==> src/rtl/fetch_stage_if.sv <==
// Bundle of fetch-stage signals: hazard/EX controls, instruction-memory port and IF/ID outputs.
// The slave modport is the fetch stage itself; master is its environment.
interface fetch_stage_if #(
    parameter int PC_W = 32
);
    logic            stall;
    logic            redirect_valid;
    logic [PC_W-1:0] redirect_pc;
    logic [PC_W-1:0] imem_addr;
    logic [31:0]     imem_rdata;
    logic [PC_W-1:0] ifid_pc;
    logic [31:0]     ifid_instr;
    logic            ifid_valid;
    logic            halted;
    logic [31:0]     fetch_count;

    modport master (
        output stall, redirect_valid, redirect_pc, imem_rdata,
        input  imem_addr, ifid_pc, ifid_instr, ifid_valid, halted, fetch_count
    );

    modport slave (
        input  stall, redirect_valid, redirect_pc, imem_rdata,
        output imem_addr, ifid_pc, ifid_instr, ifid_valid, halted, fetch_count
    );
endinterface

==> src/rtl/fetch_stage.sv <==
// RV32 instruction-fetch stage: PC register, IF/ID pipeline register, redirect/flush,
// hazard stall and halt-on-ecall, with a saturating count of fetched instructions.
module fetch_stage #(
    parameter int              PC_W       = 32,
    parameter logic [PC_W-1:0] RESET_PC   = '0,
    parameter logic [31:0]     NOP_INSTR  = 32'h0000_0013,
    parameter logic [31:0]     HALT_INSTR = 32'h0000_0073
) (
    input  logic          clk,
    input  logic          reset,
    fetch_stage_if.slave  bus
);
    typedef enum logic {
        RUN  = 1'b0,
        HALT = 1'b1
    } state_t;

    localparam logic [PC_W-1:0] ALIGN_MASK = {{(PC_W-2){1'b1}}, 2'b00};
    localparam logic [PC_W-1:0] PC_STEP    = PC_W'(4);

    state_t          state_q, state_d;
    logic [PC_W-1:0] pc_q, pc_d;
    logic [PC_W-1:0] ifid_pc_q, ifid_pc_d;
    logic [31:0]     ifid_instr_q, ifid_instr_d;
    logic            ifid_valid_q, ifid_valid_d;
    logic [31:0]     fetch_count_q, fetch_count_d;
    logic            halted_q, halted_d;
    logic [31:0]     count_inc;

    assign count_inc = (fetch_count_q == 32'hFFFF_FFFF) ? fetch_count_q : fetch_count_q + 32'd1;

    // Priority: redirect beats stall, stall beats halt detect and normal advance.
    always_comb begin
        state_d       = state_q;
        pc_d          = pc_q;
        ifid_pc_d     = ifid_pc_q;
        ifid_instr_d  = ifid_instr_q;
        ifid_valid_d  = ifid_valid_q;
        fetch_count_d = fetch_count_q;
        if (bus.redirect_valid) begin
            pc_d         = bus.redirect_pc & ALIGN_MASK;
            ifid_pc_d    = pc_q;
            ifid_instr_d = NOP_INSTR;
            ifid_valid_d = 1'b0;
            state_d      = RUN;
        end else if (!bus.stall) begin
            case (state_q)
                RUN: begin
                    ifid_pc_d     = pc_q;
                    ifid_instr_d  = bus.imem_rdata;
                    ifid_valid_d  = 1'b1;
                    fetch_count_d = count_inc;
                    if (bus.imem_rdata == HALT_INSTR) begin
                        state_d = HALT;
                    end else begin
                        pc_d = pc_q + PC_STEP;
                    end
                end
                HALT: begin
                    ifid_pc_d    = pc_q;
                    ifid_instr_d = NOP_INSTR;
                    ifid_valid_d = 1'b0;
                end
                default: state_d = RUN;
            endcase
        end
        halted_d = (state_d == HALT);
    end

    always_ff @(posedge clk) begin
        if (!reset) begin
            state_q       <= RUN;
            pc_q          <= RESET_PC;
            ifid_pc_q     <= '0;
            ifid_instr_q  <= NOP_INSTR;
            ifid_valid_q  <= 1'b0;
            fetch_count_q <= '0;
            halted_q      <= 1'b0;
        end else begin
            state_q       <= state_d;
            pc_q          <= pc_d;
            ifid_pc_q     <= ifid_pc_d;
            ifid_instr_q  <= ifid_instr_d;
            ifid_valid_q  <= ifid_valid_d;
            fetch_count_q <= fetch_count_d;
            halted_q      <= halted_d;
        end
    end

    assign bus.imem_addr   = pc_q;
    assign bus.ifid_pc     = ifid_pc_q;
    assign bus.ifid_instr  = ifid_instr_q;
    assign bus.ifid_valid  = ifid_valid_q;
    assign bus.halted      = halted_q;
    assign bus.fetch_count = fetch_count_q;
endmodule

==> src/flat_wrapper.sv <==
// flat-port wrapper written by rule: the top's interface ports become plain ports
module fetch_stage_flat 
#(
    parameter int              PC_W       = 32,
    parameter logic [PC_W-1:0] RESET_PC   = '0,
    parameter logic [31:0]     NOP_INSTR  = 32'h0000_0013,
    parameter logic [31:0]     HALT_INSTR = 32'h0000_0073
)
  (clk, reset, bus_stall, bus_redirect_valid, bus_redirect_pc, bus_imem_rdata, bus_imem_addr, bus_ifid_pc, bus_ifid_instr, bus_ifid_valid, bus_halted, bus_fetch_count);
  fetch_stage_if #(.PC_W(PC_W)) bus_i ();
  input  logic clk;
  input  logic reset;
  input wire logic [$bits(bus_i.stall)-1:0] bus_stall;
  input wire logic [$bits(bus_i.redirect_valid)-1:0] bus_redirect_valid;
  input wire logic [$bits(bus_i.redirect_pc)-1:0] bus_redirect_pc;
  input wire logic [$bits(bus_i.imem_rdata)-1:0] bus_imem_rdata;
  output wire logic [$bits(bus_i.imem_addr)-1:0] bus_imem_addr;
  output wire logic [$bits(bus_i.ifid_pc)-1:0] bus_ifid_pc;
  output wire logic [$bits(bus_i.ifid_instr)-1:0] bus_ifid_instr;
  output wire logic [$bits(bus_i.ifid_valid)-1:0] bus_ifid_valid;
  output wire logic [$bits(bus_i.halted)-1:0] bus_halted;
  output wire logic [$bits(bus_i.fetch_count)-1:0] bus_fetch_count;
  assign bus_i.stall = bus_stall;
  assign bus_i.redirect_valid = bus_redirect_valid;
  assign bus_i.redirect_pc = bus_redirect_pc;
  assign bus_i.imem_rdata = bus_imem_rdata;
  assign bus_imem_addr = bus_i.imem_addr;
  assign bus_ifid_pc = bus_i.ifid_pc;
  assign bus_ifid_instr = bus_i.ifid_instr;
  assign bus_ifid_valid = bus_i.ifid_valid;
  assign bus_halted = bus_i.halted;
  assign bus_fetch_count = bus_i.fetch_count;
  fetch_stage #(.PC_W(PC_W), .RESET_PC(RESET_PC), .NOP_INSTR(NOP_INSTR), .HALT_INSTR(HALT_INSTR)) u_core (.clk(clk), .reset(reset), .bus(bus_i));
endmodule
==> config.mk <==
export PLATFORM = ihp-sg13g2
export DESIGN_NAME = fetch_stage_flat
export DESIGN_NICKNAME = d
export VERILOG_FILES = /design/src/rtl/fetch_stage_if.sv /design/src/rtl/fetch_stage.sv /design/src/flat_wrapper.sv
export SDC_FILE = /design/constraint.sdc
export NUM_CORES = 1
export LEC_CHECK = 0
export ABC_AREA = 1
export BUFFER_PORTS_ARGS = -buffer_cell sg13g2_buf_2
export CORE_ASPECT_RATIO = 1.75
export CORE_MARGIN = 20
export CORE_UTILIZATION = 53
export CTS_CLUSTER_DIAMETER = 40
export DETAILED_ROUTE_END_ITERATION = 16
export MAX_ROUTING_LAYER = Metal4
export PLACE_DENSITY = 0.82
export SLEW_MARGIN = 20
export SYNTH_ARGS = -nofsm -noshare
export SYNTH_HDL_FRONTEND = slang
export SYNTH_SLANG_ARGS = --single-unit
==> constraint.sdc <==
create_clock -name clk -period 3.54 [get_ports clk]
set_input_delay 0.177 -clock clk [delete_from_list [all_inputs] [get_ports clk]]
set_output_delay 0.177 -clock clk [all_outputs]
set_load 0.005 [all_outputs]
==> results of run 1 <==
==> per-layer routing <==
metal,vias to the layer above,wire length [um],global-route usage [%]
Metal5,-,0,-
Metal1,3142,-,-
Metal4,0,633,0
Metal2,2557,14520,27.23
Metal3,116,11350,15.06
==> power by group through the flow <==
stage	clock, mW	sequential, mW	combinational [mW]
CTS	1.88	2.03	0.227
global route	1.95	2.03	0.258
detailed placement	0	2.04	0.215
floorplan	0	2.04	0.114
global placement	0	2.04	0.211
finish	1.87	2.03	0.230
==> timing repair <==
action,CTS,global route
setup buffers,0,0
hold endpoints to repair,13,2
hold buffers,13,2
==> cell families (layout without fill, tap and decap cells) <==
kind of cell / Yosys count / count (layout) / share of synthesized area, %
other: 2 / 130 / 0.1281
AND/OR/NAND/NOR: 234 / 234 / 17.60
AO/OA/AOI/OAI: 197 / 197 / 16.78
flip-flops: 126 / 126 / 54.47
buffers and inverters: 127 / 395 / 7.829
XOR/XNOR: 25 / 25 / 3.202
==> worst max-delay path, cell delays in order (launching register included) <==
cell	delay, ns
dfrbpq_1	0.21
nand2_2	0.08
nor2b_2	0.07
nand2_1	0.10
nor2_2	0.11
nand2_2	0.09
nor2b_2	0.08
nand2_2	0.08
nor3_2	0.11
nand3_1	0.16
nor2_2	0.11
nand2_2	0.07
nor2_2	0.08
nand4_1	0.22
nor3_2	0.18
nand4_1	0.28
nor3_2	0.13
nand3_1	0.11
nand2_2	0.06
buf_1	0.17
buf_1	0.18
buf_1	0.13
o21ai_1	0.07
a21oi_1	0.07
==> path summary, 6_finish.rpt <==
path | start | end | cells after the start
worst max-delay path | u_core.bus.fetch_count[0] | u_core.bus.fetch_count[8] | 23
worst max register to register | u_core.bus.fetch_count[0] | u_core.bus.fetch_count[8] | 23
worst min register to register | u_core.bus.ifid_pc[20] | u_core.bus.ifid_pc[20] | 2
worst min-delay path | bus_imem_rdata[29] | u_core.bus.ifid_instr[29] | 3
==> cells in the mapped netlist, drive strengths merged <==
| cell | instances |
|---|---|
| and2 | 1 |
| nor3 | 12 |
| a22oi | 49 |
| xor2 | 8 |
| nand4 | 10 |
| dfrbpq | 126 |
| o21ai | 55 |
| nor2b | 5 |
| a21oi | 89 |
| inv | 82 |
| tielo | 1 |
| nand2b | 12 |
| nor2 | 81 |
| xnor2 | 17 |
| nand3b | 2 |
| tiehi | 1 |
| or2 | 1 |
| dlygate4sd2 | 1 |
| a221oi | 4 |
| nand3 | 26 |
| nand2 | 76 |
| nor4 | 5 |
| buf | 44 |
| and3 | 3 |
==> sequential cells by signal (all words and copies together) (netlist names) <==
name	flops
u_core.bus.fetch_count	32
u_core.bus.ifid_instr	32
u_core.bus.ifid_pc	30
u_core.bus.ifid_valid	1
u_core.bus.imem_addr	30
u_core.state_q	1
==> area by class of cell <==
| class | count | area, um2 |
|---|---|---|
| inverter | 82 | 450.0 |
| clock buffer | 49 | 1504 |
| tie | 130 | 943.5 |
| multi-input combinational | 456 | 4260 |
| sequential | 126 | 6173 |
| timing repair buffer | 262 | 2384 |
| clock inverter | 2 | 10.89 |
| fill | 896 | 5049 |
==> results.md, run 1 <==
* Die area at 35150 um2
* Clock buffer depth at 3
* Initial antenna violation count at 0
* Vias post-DR at 5815
* Switching share of power at 16.76%
* Port bufs at 191
* Pins over their fanout limit at 1
* Layout area overhead at 38.74%
* Worst-Skew Late Latency at ~0.36 ns
* Avg WL per Cell at 23.94 um
* Vias per inst at 5.253
* Initial Util at 54.56%
* Post-Layout Cell Count at 1107
* Initial DRT Pass Iterations at 4
* Top post-synthesis cells by area: dfrbpq_1 (54%), a21oi_1 (7.0%), nor2_1 (4.9%), a22oi_1 (4.7%), nand2_1 (4.5%)
* Total power at 4.124 mW
* RSZ-0062 raised after global routing: false
* R2R Setup Slk at 0.48 ns
* Most frequent cells in the layout: buf_2 (191), dfrbpq_1 (126), tiehi (126)
* Seq/Total Area, Yosys at between 50% and 60%
* Final WS setup at between 0.4 and 0.5 ns
* Failing checks: max-fanout violations
* Fraction of the cycle the final worst path needs at 86.57%
* I/O pin total at between 150 and 200
* Leading cell type in the layout, fill and taps excluded: buf_2
* Cell Rows at 50
* Pin count of the biggest net entering global routing at 17
* VDD IR-drop max at 0.01087 V
* Ant diodes at 0
* Max Cap Violations at 0
* Top-area cell type share of the netlist area at 54.47%
* Yosys cell types at 33
* DRT iter0 DRCs at 341
* Setup slack at placement at 0.5253 ns
* Status: finished, violations left
* Minimum clock period at 3.065 ns
* Layout Skew at 0.007046 ns
* Sum Neg Setup Slack at 0 ns
* Startpoint Class: flop
* Pwr Density at 262.3 nW/um2
* Max-slew violation count at 0
* Tap Count at 0
* Post_cts resized at 0
* Vias in the first global route at 5891
* Crit. End Element: flop
* Post-Syn Instances at between 700 and 800
* Placed cell areas at 13970 um2
* Share of cells above drive strength 1 at between 20% and 30%
* Maximum achievable frequency at 0.3263 GHz
* Final Hold Vio Count at 0
* Leak at 431.6 nW
* Number of synthesized register bits at roughly 130
* Fin util at 75.69%
* Slew Limit Headroom at a little under 90%
* Final hold slack at 0.02217 ns
* Clk network pwr share at 45.2%
* Internal Power at 3.432 mW
* Ys Warns at 1
* Final instance area at 15730 um2
* CP arrival at between 3 and 4 ns
* CTS root buf: buf_8
* Synth Area per Inst at 15.94 um2
* Critical Path RT at 3.78 ns
* Placed cell count at 1041
* Global-route wire length before repair at roughly 41 mm
* Final GP Congestion at 0.7280
* CTS buffer count at 49
* Critical Path Fanout Max at 8
* Sequential Power Share at approximately 49%
* Area of the core at 20770 um2
* Die width at approximately 150 um
* Die height at ~230 um
* Worst hold path type: in2reg
* Post-Synthesis Cell Area at ~11000 um2
* TritonCTS clock tree: done
* Logic pwr share at 5.6%
* CTS Sinks at 126
* Total GRT Usage at about 14%
* Routed WL at roughly 27 mm
* Gr ovfl total at 0
* Worst-path clk slew at 0.02 ns
* Final setup violation count at 0
* Switching pwr at 0.6914 mW
* Remaining antenna violation count at 0
* Worst Max-Slew Pin Slew at 0.3264 ns
* Synth area leader: dfrbpq_1
* DP HPWL at slightly above 20 mm
* Fin nets at between 1000 and 1500
* Setup CP Type: reg2reg
* Post-route DRC at 0
* H-tree Lvls at 5
Power figures use the tool's default switching activity.
==> run 2, diff against run 1 <==
--- a/config.mk
+++ b/config.mk
@@ -9,11 +9,11 @@
 export BUFFER_PORTS_ARGS = -buffer_cell sg13g2_buf_2
 export CORE_ASPECT_RATIO = 1.75
 export CORE_MARGIN = 20
-export CORE_UTILIZATION = 53
+export CORE_UTILIZATION = 45
 export CTS_CLUSTER_DIAMETER = 40
 export DETAILED_ROUTE_END_ITERATION = 16
 export MAX_ROUTING_LAYER = Metal4
-export PLACE_DENSITY = 0.82
+export PLACE_DENSITY = 0.71
 export SLEW_MARGIN = 20
 export SYNTH_ARGS = -nofsm -noshare
 export SYNTH_HDL_FRONTEND = slang
==> run 2 against run 1 <==
- the run still ends with max-fanout violations unresolved
- sequential power about the same
- final cell count stayed put
- flip-flop and latch count is the same
- maximum frequency shrank 0.15%
- utilization shrank 11 points
- power is essentially flat
- critical path type unchanged
==> results.md, run 2 (synthesized netlist as in run 1, its figures left out) <==
* Maximum achievable frequency at 0.3258 GHz (was 0.3263 GHz)
* Logic pwr share at 5.5% (was 5.6%)
* Switching pwr at 0.6951 mW (was 0.6914 mW)
* Global-route wire length before repair at 40.89 mm (was 40.82 mm)
* Slew Limit Headroom at 85.72% (was 86.98%)
* Vias in the first global route at 5916 (was 5891)
* H-tree Lvls at 5 (unchanged)
* Final Hold Vio Count at 0 (unchanged)
* Die width at 160.0 um (was 150.5 um)
* Startpoint Class: flop (unchanged)
* Area of the core at 24400 um2 (was 20770 um2)
* Setup CP Type: reg2reg (unchanged)
* Port bufs at 191 (unchanged)
* Total GRT Usage at 12.43% (was 14.17%)
* Worst hold path type: in2reg (unchanged)
* Initial DRT Pass Iterations at 4 (unchanged)
* Worst Max-Slew Pin Slew at 0.3581 ns (was 0.3264 ns)
* Routed WL at 26.31 mm (was 26.50 mm)
* Sequential Power Share at 49.1% (was 49.2%)
* Fraction of the cycle the final worst path needs at 86.70% (was 86.57%)
* Final GP Congestion at 0.7032 (was 0.7280)
* Placed cell areas at 13970 um2 (about the same)
* Ant diodes at 0 (unchanged)
* Pwr Density at 262.9 nW/um2 (was 262.3 nW/um2)
* Pin count of the biggest net entering global routing at 17 (unchanged)
* Crit. End Element: flop (unchanged)
* Layout Skew at 0.006544 ns (was 0.007046 ns)
* VDD IR-drop max at 0.003368 V (was 0.01087 V)
* Failing checks: max-fanout violations (unchanged)
* DP HPWL at 20.55 mm (was 20.26 mm)
* Post_cts resized at 0 (unchanged)
* Setup slack at placement at 0.4490 ns (was 0.5253 ns)
* Post-route DRC at 0 (unchanged)
* Status: finished, violations left (unchanged)
* Worst-path clk slew at 0.02 ns (about the same)
* CTS Sinks at 126 (unchanged)
* Share of cells above drive strength 1 at 24.03% (was 23.94%)
* CP arrival at 3.31 ns (was 3.30 ns)
* Fin nets at 1175 (unchanged)
* Tap Count at 0 (unchanged)
* Final hold slack at 0.02193 ns (was 0.02217 ns)
* Switching share of power at 16.84% (was 16.76%)
* DRT iter0 DRCs at 363 (was 341)
* Layout area overhead at 38.51% (was 38.74%)
* Final WS setup at 0.4709 ns (was 0.4754 ns)
* RSZ-0062 raised after global routing: false (unchanged)
* Die height at 250.0 um (was 233.5 um)
* Internal Power at 3.431 mW (was 3.432 mW)
* Die area at 39980 um2 (was 35150 um2)
* Worst-Skew Late Latency at 0.37 ns (was 0.36 ns)
* Vias per inst at 5.201 (was 5.253)
* Pins over their fanout limit at 1 (unchanged)
* Final setup violation count at 0 (unchanged)
* Sum Neg Setup Slack at 0 ns (unchanged)
* Leading cell type in the layout, fill and taps excluded: buf_2 (unchanged)
* Initial antenna violation count at 0 (unchanged)
* Critical Path Fanout Max at 7 (was 8)
* I/O pin total at 198 (unchanged)
* TritonCTS clock tree: done (unchanged)
* Gr ovfl total at 0 (unchanged)
* Initial Util at 46.46% (was 54.56%)
* Critical Path RT at 3.78 ns (about the same)
* Max-slew violation count at 0 (unchanged)
* Clock buffer depth at 3 (unchanged)
* Final instance area at 15700 um2 (was 15730 um2)
* Max Cap Violations at 0 (unchanged)
* Remaining antenna violation count at 0 (unchanged)
* Avg WL per Cell at 23.77 um (was 23.94 um)
* Most frequent cells in the layout: buf_2 (192), dfrbpq_1 (126), tiehi (126) (was buf_2 (191), dfrbpq_1 (126), tiehi (126))
* Fin util at 64.35% (was 75.69%)
* Leak at 639.7 nW (was 431.6 nW)
* CTS buffer count at 49 (unchanged)
* CTS root buf: buf_8 (unchanged)
* Cell Rows at 54 (was 50)
* Clk network pwr share at 45.4% (was 45.2%)
* Vias post-DR at 5757 (was 5815)
* Minimum clock period at 3.069 ns (was 3.065 ns)
run 2: cell types whose count changed in the layout (fill, tap and decap cells not counted), sizes merged:
cell	previous run	this run
dlygate4sd3	15	12
buf	296	299
run 2: worst max-delay path: stages, from the launching register on:
cell and delay (ns):
dfrbpq_1 0.21, nand2_2 0.08, nor2b_2 0.07, nand2_1 0.09, nor2_2 0.09, nand2_2 0.08, nor2b_2 0.08, nand2_2 0.10
nor3_2 0.13, nand3_1 0.16, nor2_2 0.11, nand2_2 0.07, nor2_2 0.09, nand4_1 0.23, nor3_2 0.17, nand4_1 0.24
nor3_2 0.22, nand3_1 0.13, nand2_2 0.08, buf_2 0.12, buf_1 0.12, buf_1 0.14, o21ai_1 0.08, a21oi_1 0.07
run 2: final timing paths:
path | start | to | slack [ns] | cells past startpoint
worst max-delay path | u_core.bus.fetch_count[0] | u_core.bus.fetch_count[15] | 0.47 | 23
worst min-delay path | bus_imem_rdata[10] | u_core.bus.ifid_instr[10] | 0.02 | 3
worst max register to register | u_core.bus.fetch_count[0] | u_core.bus.fetch_count[15] | 0.47 | 23
worst min register to register | u_core.bus.ifid_pc[3] | u_core.bus.ifid_pc[3] | 0.28 | 2
run 2: final cells by class:
cell class | instances | area [um2]
Inverter | 82 | 450.0
Sequential cell | 126 | 6173
Multi-Input combinational cell | 456 | 4260
Timing Repair Buffer | 262 | 2359
Fill cell | 1275 | 8696
Tie cell | 130 | 943.5
Clock inverter | 2 | 10.89
Clock buffer | 49 | 1504
run 2: power groups by stage:
| stage | sequential (mW) | combinational [mW] | clock [mW] |
|---|---|---|---|
| floorplan | 2.04 | 0.114 | 0 |
| global placement | 2.04 | 0.212 | 0 |
| detailed placement | 2.04 | 0.216 | 0 |
| CTS | 2.03 | 0.225 | 1.90 |
| global route | 2.03 | 0.254 | 1.96 |
| finish | 2.03 | 0.225 | 1.87 |
run 2: layer usage:
layer | share of wire [%] | wire (um) | global-route usage (%) | up-vias
Metal4 | 1.9 | 497 | 0.03418 | 0
Metal5 | 0 | 0 | - | -
Metal3 | 45 | 11800 | 13.84 | 94
Metal2 | 53 | 14020 | 22.97 | 2519
Metal1 | - | - | - | 3144
run 2: repair_timing:
action / CTS / global route
setup buffers: 0 / 3
hold buffers: 11 / 1
endpoints found under the setup margin: 0 / 2
endpoints found under the hold margin: 11 / 1
run 2: through the flow:
step,power [mW],std cells
after floorplan,2.150,839
after global placement,2.253,1041
after detailed placement,2.258,1041
after CTS,4.150,1103
after global routing,4.251,1107
final,4.127,1107
==> run 3, diff against run 2 <==
--- a/config.mk
+++ b/config.mk
@@ -10,6 +10,7 @@
 export CORE_ASPECT_RATIO = 1.75
 export CORE_MARGIN = 20
 export CORE_UTILIZATION = 45
+export CTS_BUF_LIST = sg13g2_buf_4 sg13g2_buf_8
 export CTS_CLUSTER_DIAMETER = 40
 export DETAILED_ROUTE_END_ITERATION = 16
 export MAX_ROUTING_LAYER = Metal4
==> run 3 against run 2 <==
- the run still ends with max-fanout violations unresolved
- power shrank 9.5%
- sequential power barely moved
- final area is 3.6% lower
- worst hold slack better by 0.056 ns
- clock power fell by 20%
- register-to-register slack worse by 0.04 ns
- critical path depth unchanged
- largest power group unchanged
==> results.md, run 3 (synthesized netlist as in run 1, its figures left out) <==
* Max-slew violation count at 0 (unchanged)
* R2r worst-path depth at 23 (unchanged)
* Failing checks: max-fanout violations (unchanged)
* Pins over their fanout limit at 1 (unchanged)
* Post-route DRC at 0 (unchanged)
* Most frequent cells in the layout: buf_2 (192), dfrbpq_1 (126), tiehi (126) (unchanged)
* Area of the core at 24400 um2 (unchanged)
* VDD IR-drop max at 0.002706 V (was 0.003368 V)
* Crit. End Element: flop (unchanged)
* TritonCTS clock tree: done (unchanged)
* Final hold slack at 0.07827 ns (was 0.02193 ns)
* Cell Rows at 54 (unchanged)
* Total power at 3.737 mW (was 4.127 mW)
* I/O pin total at 198 (unchanged)
* Worst Max-Slew Pin Slew at 0.3530 ns (was 0.3581 ns)
* Placed cell areas at 13970 um2 (unchanged)
* Hold Path Cell Cnt at 3 (unchanged)
* Pwr Density at 246.9 nW/um2 (was 262.9 nW/um2)
* Vias post-DR at 5664 (was 5757)
* Setup CP Type: reg2reg (unchanged)
* Die area at 39980 um2 (unchanged)
* Post_cts resized at 0 (unchanged)
* WL Metal2 at 13.66 mm (was 14.02 mm)
* Minimum clock period at 3.105 ns (was 3.069 ns)
* Remaining antenna violation count at 0 (unchanged)
* Maximum achievable frequency at 0.3220 GHz (was 0.3258 GHz)
* CTS Hold Bufs at 0 (was 11)
* Worst hold path type: in2reg (unchanged)
* Fin util at 62.03% (was 64.35%)
* Fraction of the cycle the final worst path needs at 87.72% (was 86.70%)
* Final setup violation count at 0 (unchanged)
* Fin nets at 1160 (was 1175)
* Vias per inst at 5.187 (was 5.201)
* Share of cells above drive strength 1 at 24.36% (was 24.03%)
* Port bufs at 191 (unchanged)
* Final instance area at 15130 um2 (was 15700 um2)
* Sum Neg Setup Slack at 0 ns (unchanged)
* Placed cell count at 1041 (unchanged)
* Die width at 160.0 um (unchanged)
* Worst-Skew Late Latency at 0.30 ns (was 0.37 ns)
* Slew Limit Headroom at 85.92% (was 85.72%)
* Leading cell type in the layout, fill and taps excluded: buf_2 (unchanged)
* Post-Layout Cell Count at 1092 (was 1107)
* Final GP Congestion at 0.7032 (unchanged)
* CTS root buf: buf_8 (unchanged)
* Critical Path RT at 3.71 ns (was 3.78 ns)
* CP arrival at 3.28 ns (was 3.31 ns)
* Setup slack at placement at 0.4490 ns (unchanged)
* Critical Path Fanout Max at 7 (unchanged)
* Worst-path clk slew at 0.02 ns (about the same)
* H-tree Lvls at 5 (unchanged)
* RSZ-0062 raised after global routing: false (unchanged)
* Avg WL per Cell at 23.72 um (was 23.77 um)
* DRT iter0 DRCs at 333 (was 363)
* Layout area overhead at 33.52% (was 38.51%)
* CTS buffer count at 49 (unchanged)
* Initial DRT Pass Iterations at 4 (unchanged)
* Metal3 Wirelength at 11.78 mm (was 11.80 mm)
* Tap Count at 0 (unchanged)
* Die height at 250.0 um (unchanged)
* Metal4 routed WL at 461 um (was 497 um)
* Startpoint Class: flop (unchanged)
* Clock buffer depth at 3 (unchanged)
* Global-route wire length before repair at 40.20 mm (was 40.89 mm)
* DP HPWL at 20.55 mm (unchanged)
* CTS Sinks at 126 (unchanged)
* Leak at 655.5 nW (was 639.7 nW)
* Gr ovfl total at 0 (unchanged)
* Status: finished, violations left (unchanged)
* Total GRT Usage at 12.31% (was 12.43%)
* Final Hold Vio Count at 0 (unchanged)
* Layout Skew at 0.007806 ns (was 0.006544 ns)
* Postcts setup bufs at 0 (unchanged)
* Initial Util at 46.46% (unchanged)
* Routed WL at 25.91 mm (was 26.31 mm)
* Vias in the first global route at 5850 (was 5916)
* Pin count of the biggest net entering global routing at 17 (unchanged)
* Initial antenna violation count at 0 (unchanged)
* Final WS setup at 0.4348 ns (was 0.4709 ns)
* Max Cap Violations at 0 (unchanged)
* Ant diodes at 0 (unchanged)
[run 3: area by class of cell]
| cell class | instances | area, um2 |
|---|---|---|
| Fill cell | 1339 | 9263 |
| Timing Repair Buffer | 247 | 2141 |
| Clock inverter | 2 | 10.89 |
| Multi-Input combinational cell | 456 | 4260 |
| Inverter | 82 | 450.0 |
| Clock buffer | 49 | 1156 |
| Tie cell | 130 | 943.5 |
| Sequential cell | 126 | 6173 |
[run 3: per-layer routing]
layer | GRT usage, % | part of all wire (%) | vias up
Metal1 | - | - | 3112
Metal2 | 22.36 | 53 | 2454
Metal3 | 14.00 | 45 | 98
Metal4 | 0.02279 | 1.8 | 0
Metal5 | - | 0 | -
[run 3: final timing paths]
kind / startpoint / end / slack (ns)
setup / recovery: u_core.bus.fetch_count[0] / u_core.bus.fetch_count[15] / 0.43
hold / removal: bus_imem_rdata[21] / u_core.bus.ifid_instr[21] / 0.08
setup reg to reg: u_core.bus.fetch_count[0] / u_core.bus.fetch_count[15] / 0.43
hold reg to reg: u_core.bus.ifid_pc[26] / u_core.bus.ifid_pc[26] / 0.28
[run 3: critical path, cell delays in order, from the launching register on]
cell and delay (ns):
dfrbpq_1 0.21, nand2_2 0.08, nor2b_2 0.07, nand2_1 0.09
nor2_2 0.09, nand2_2 0.08, nor2b_2 0.08, nand2_2 0.09
nor3_2 0.13, nand3_1 0.16, nor2_2 0.11, nand2_2 0.07
nor2_2 0.09, nand4_1 0.23, nor3_2 0.17, nand4_1 0.24
nor3_2 0.27, nand3_1 0.14, nand2_2 0.08, buf_2 0.12
buf_1 0.11, buf_1 0.14, o21ai_1 0.08, a21oi_1 0.07
[run 3: power by group]
part	internal [mW]	switching [mW]	total (mW)
Combinational	0.0899	0.127	0.217
Sequential	2.00	0.0315	2.03
Clock	1.01	0.480	1.49
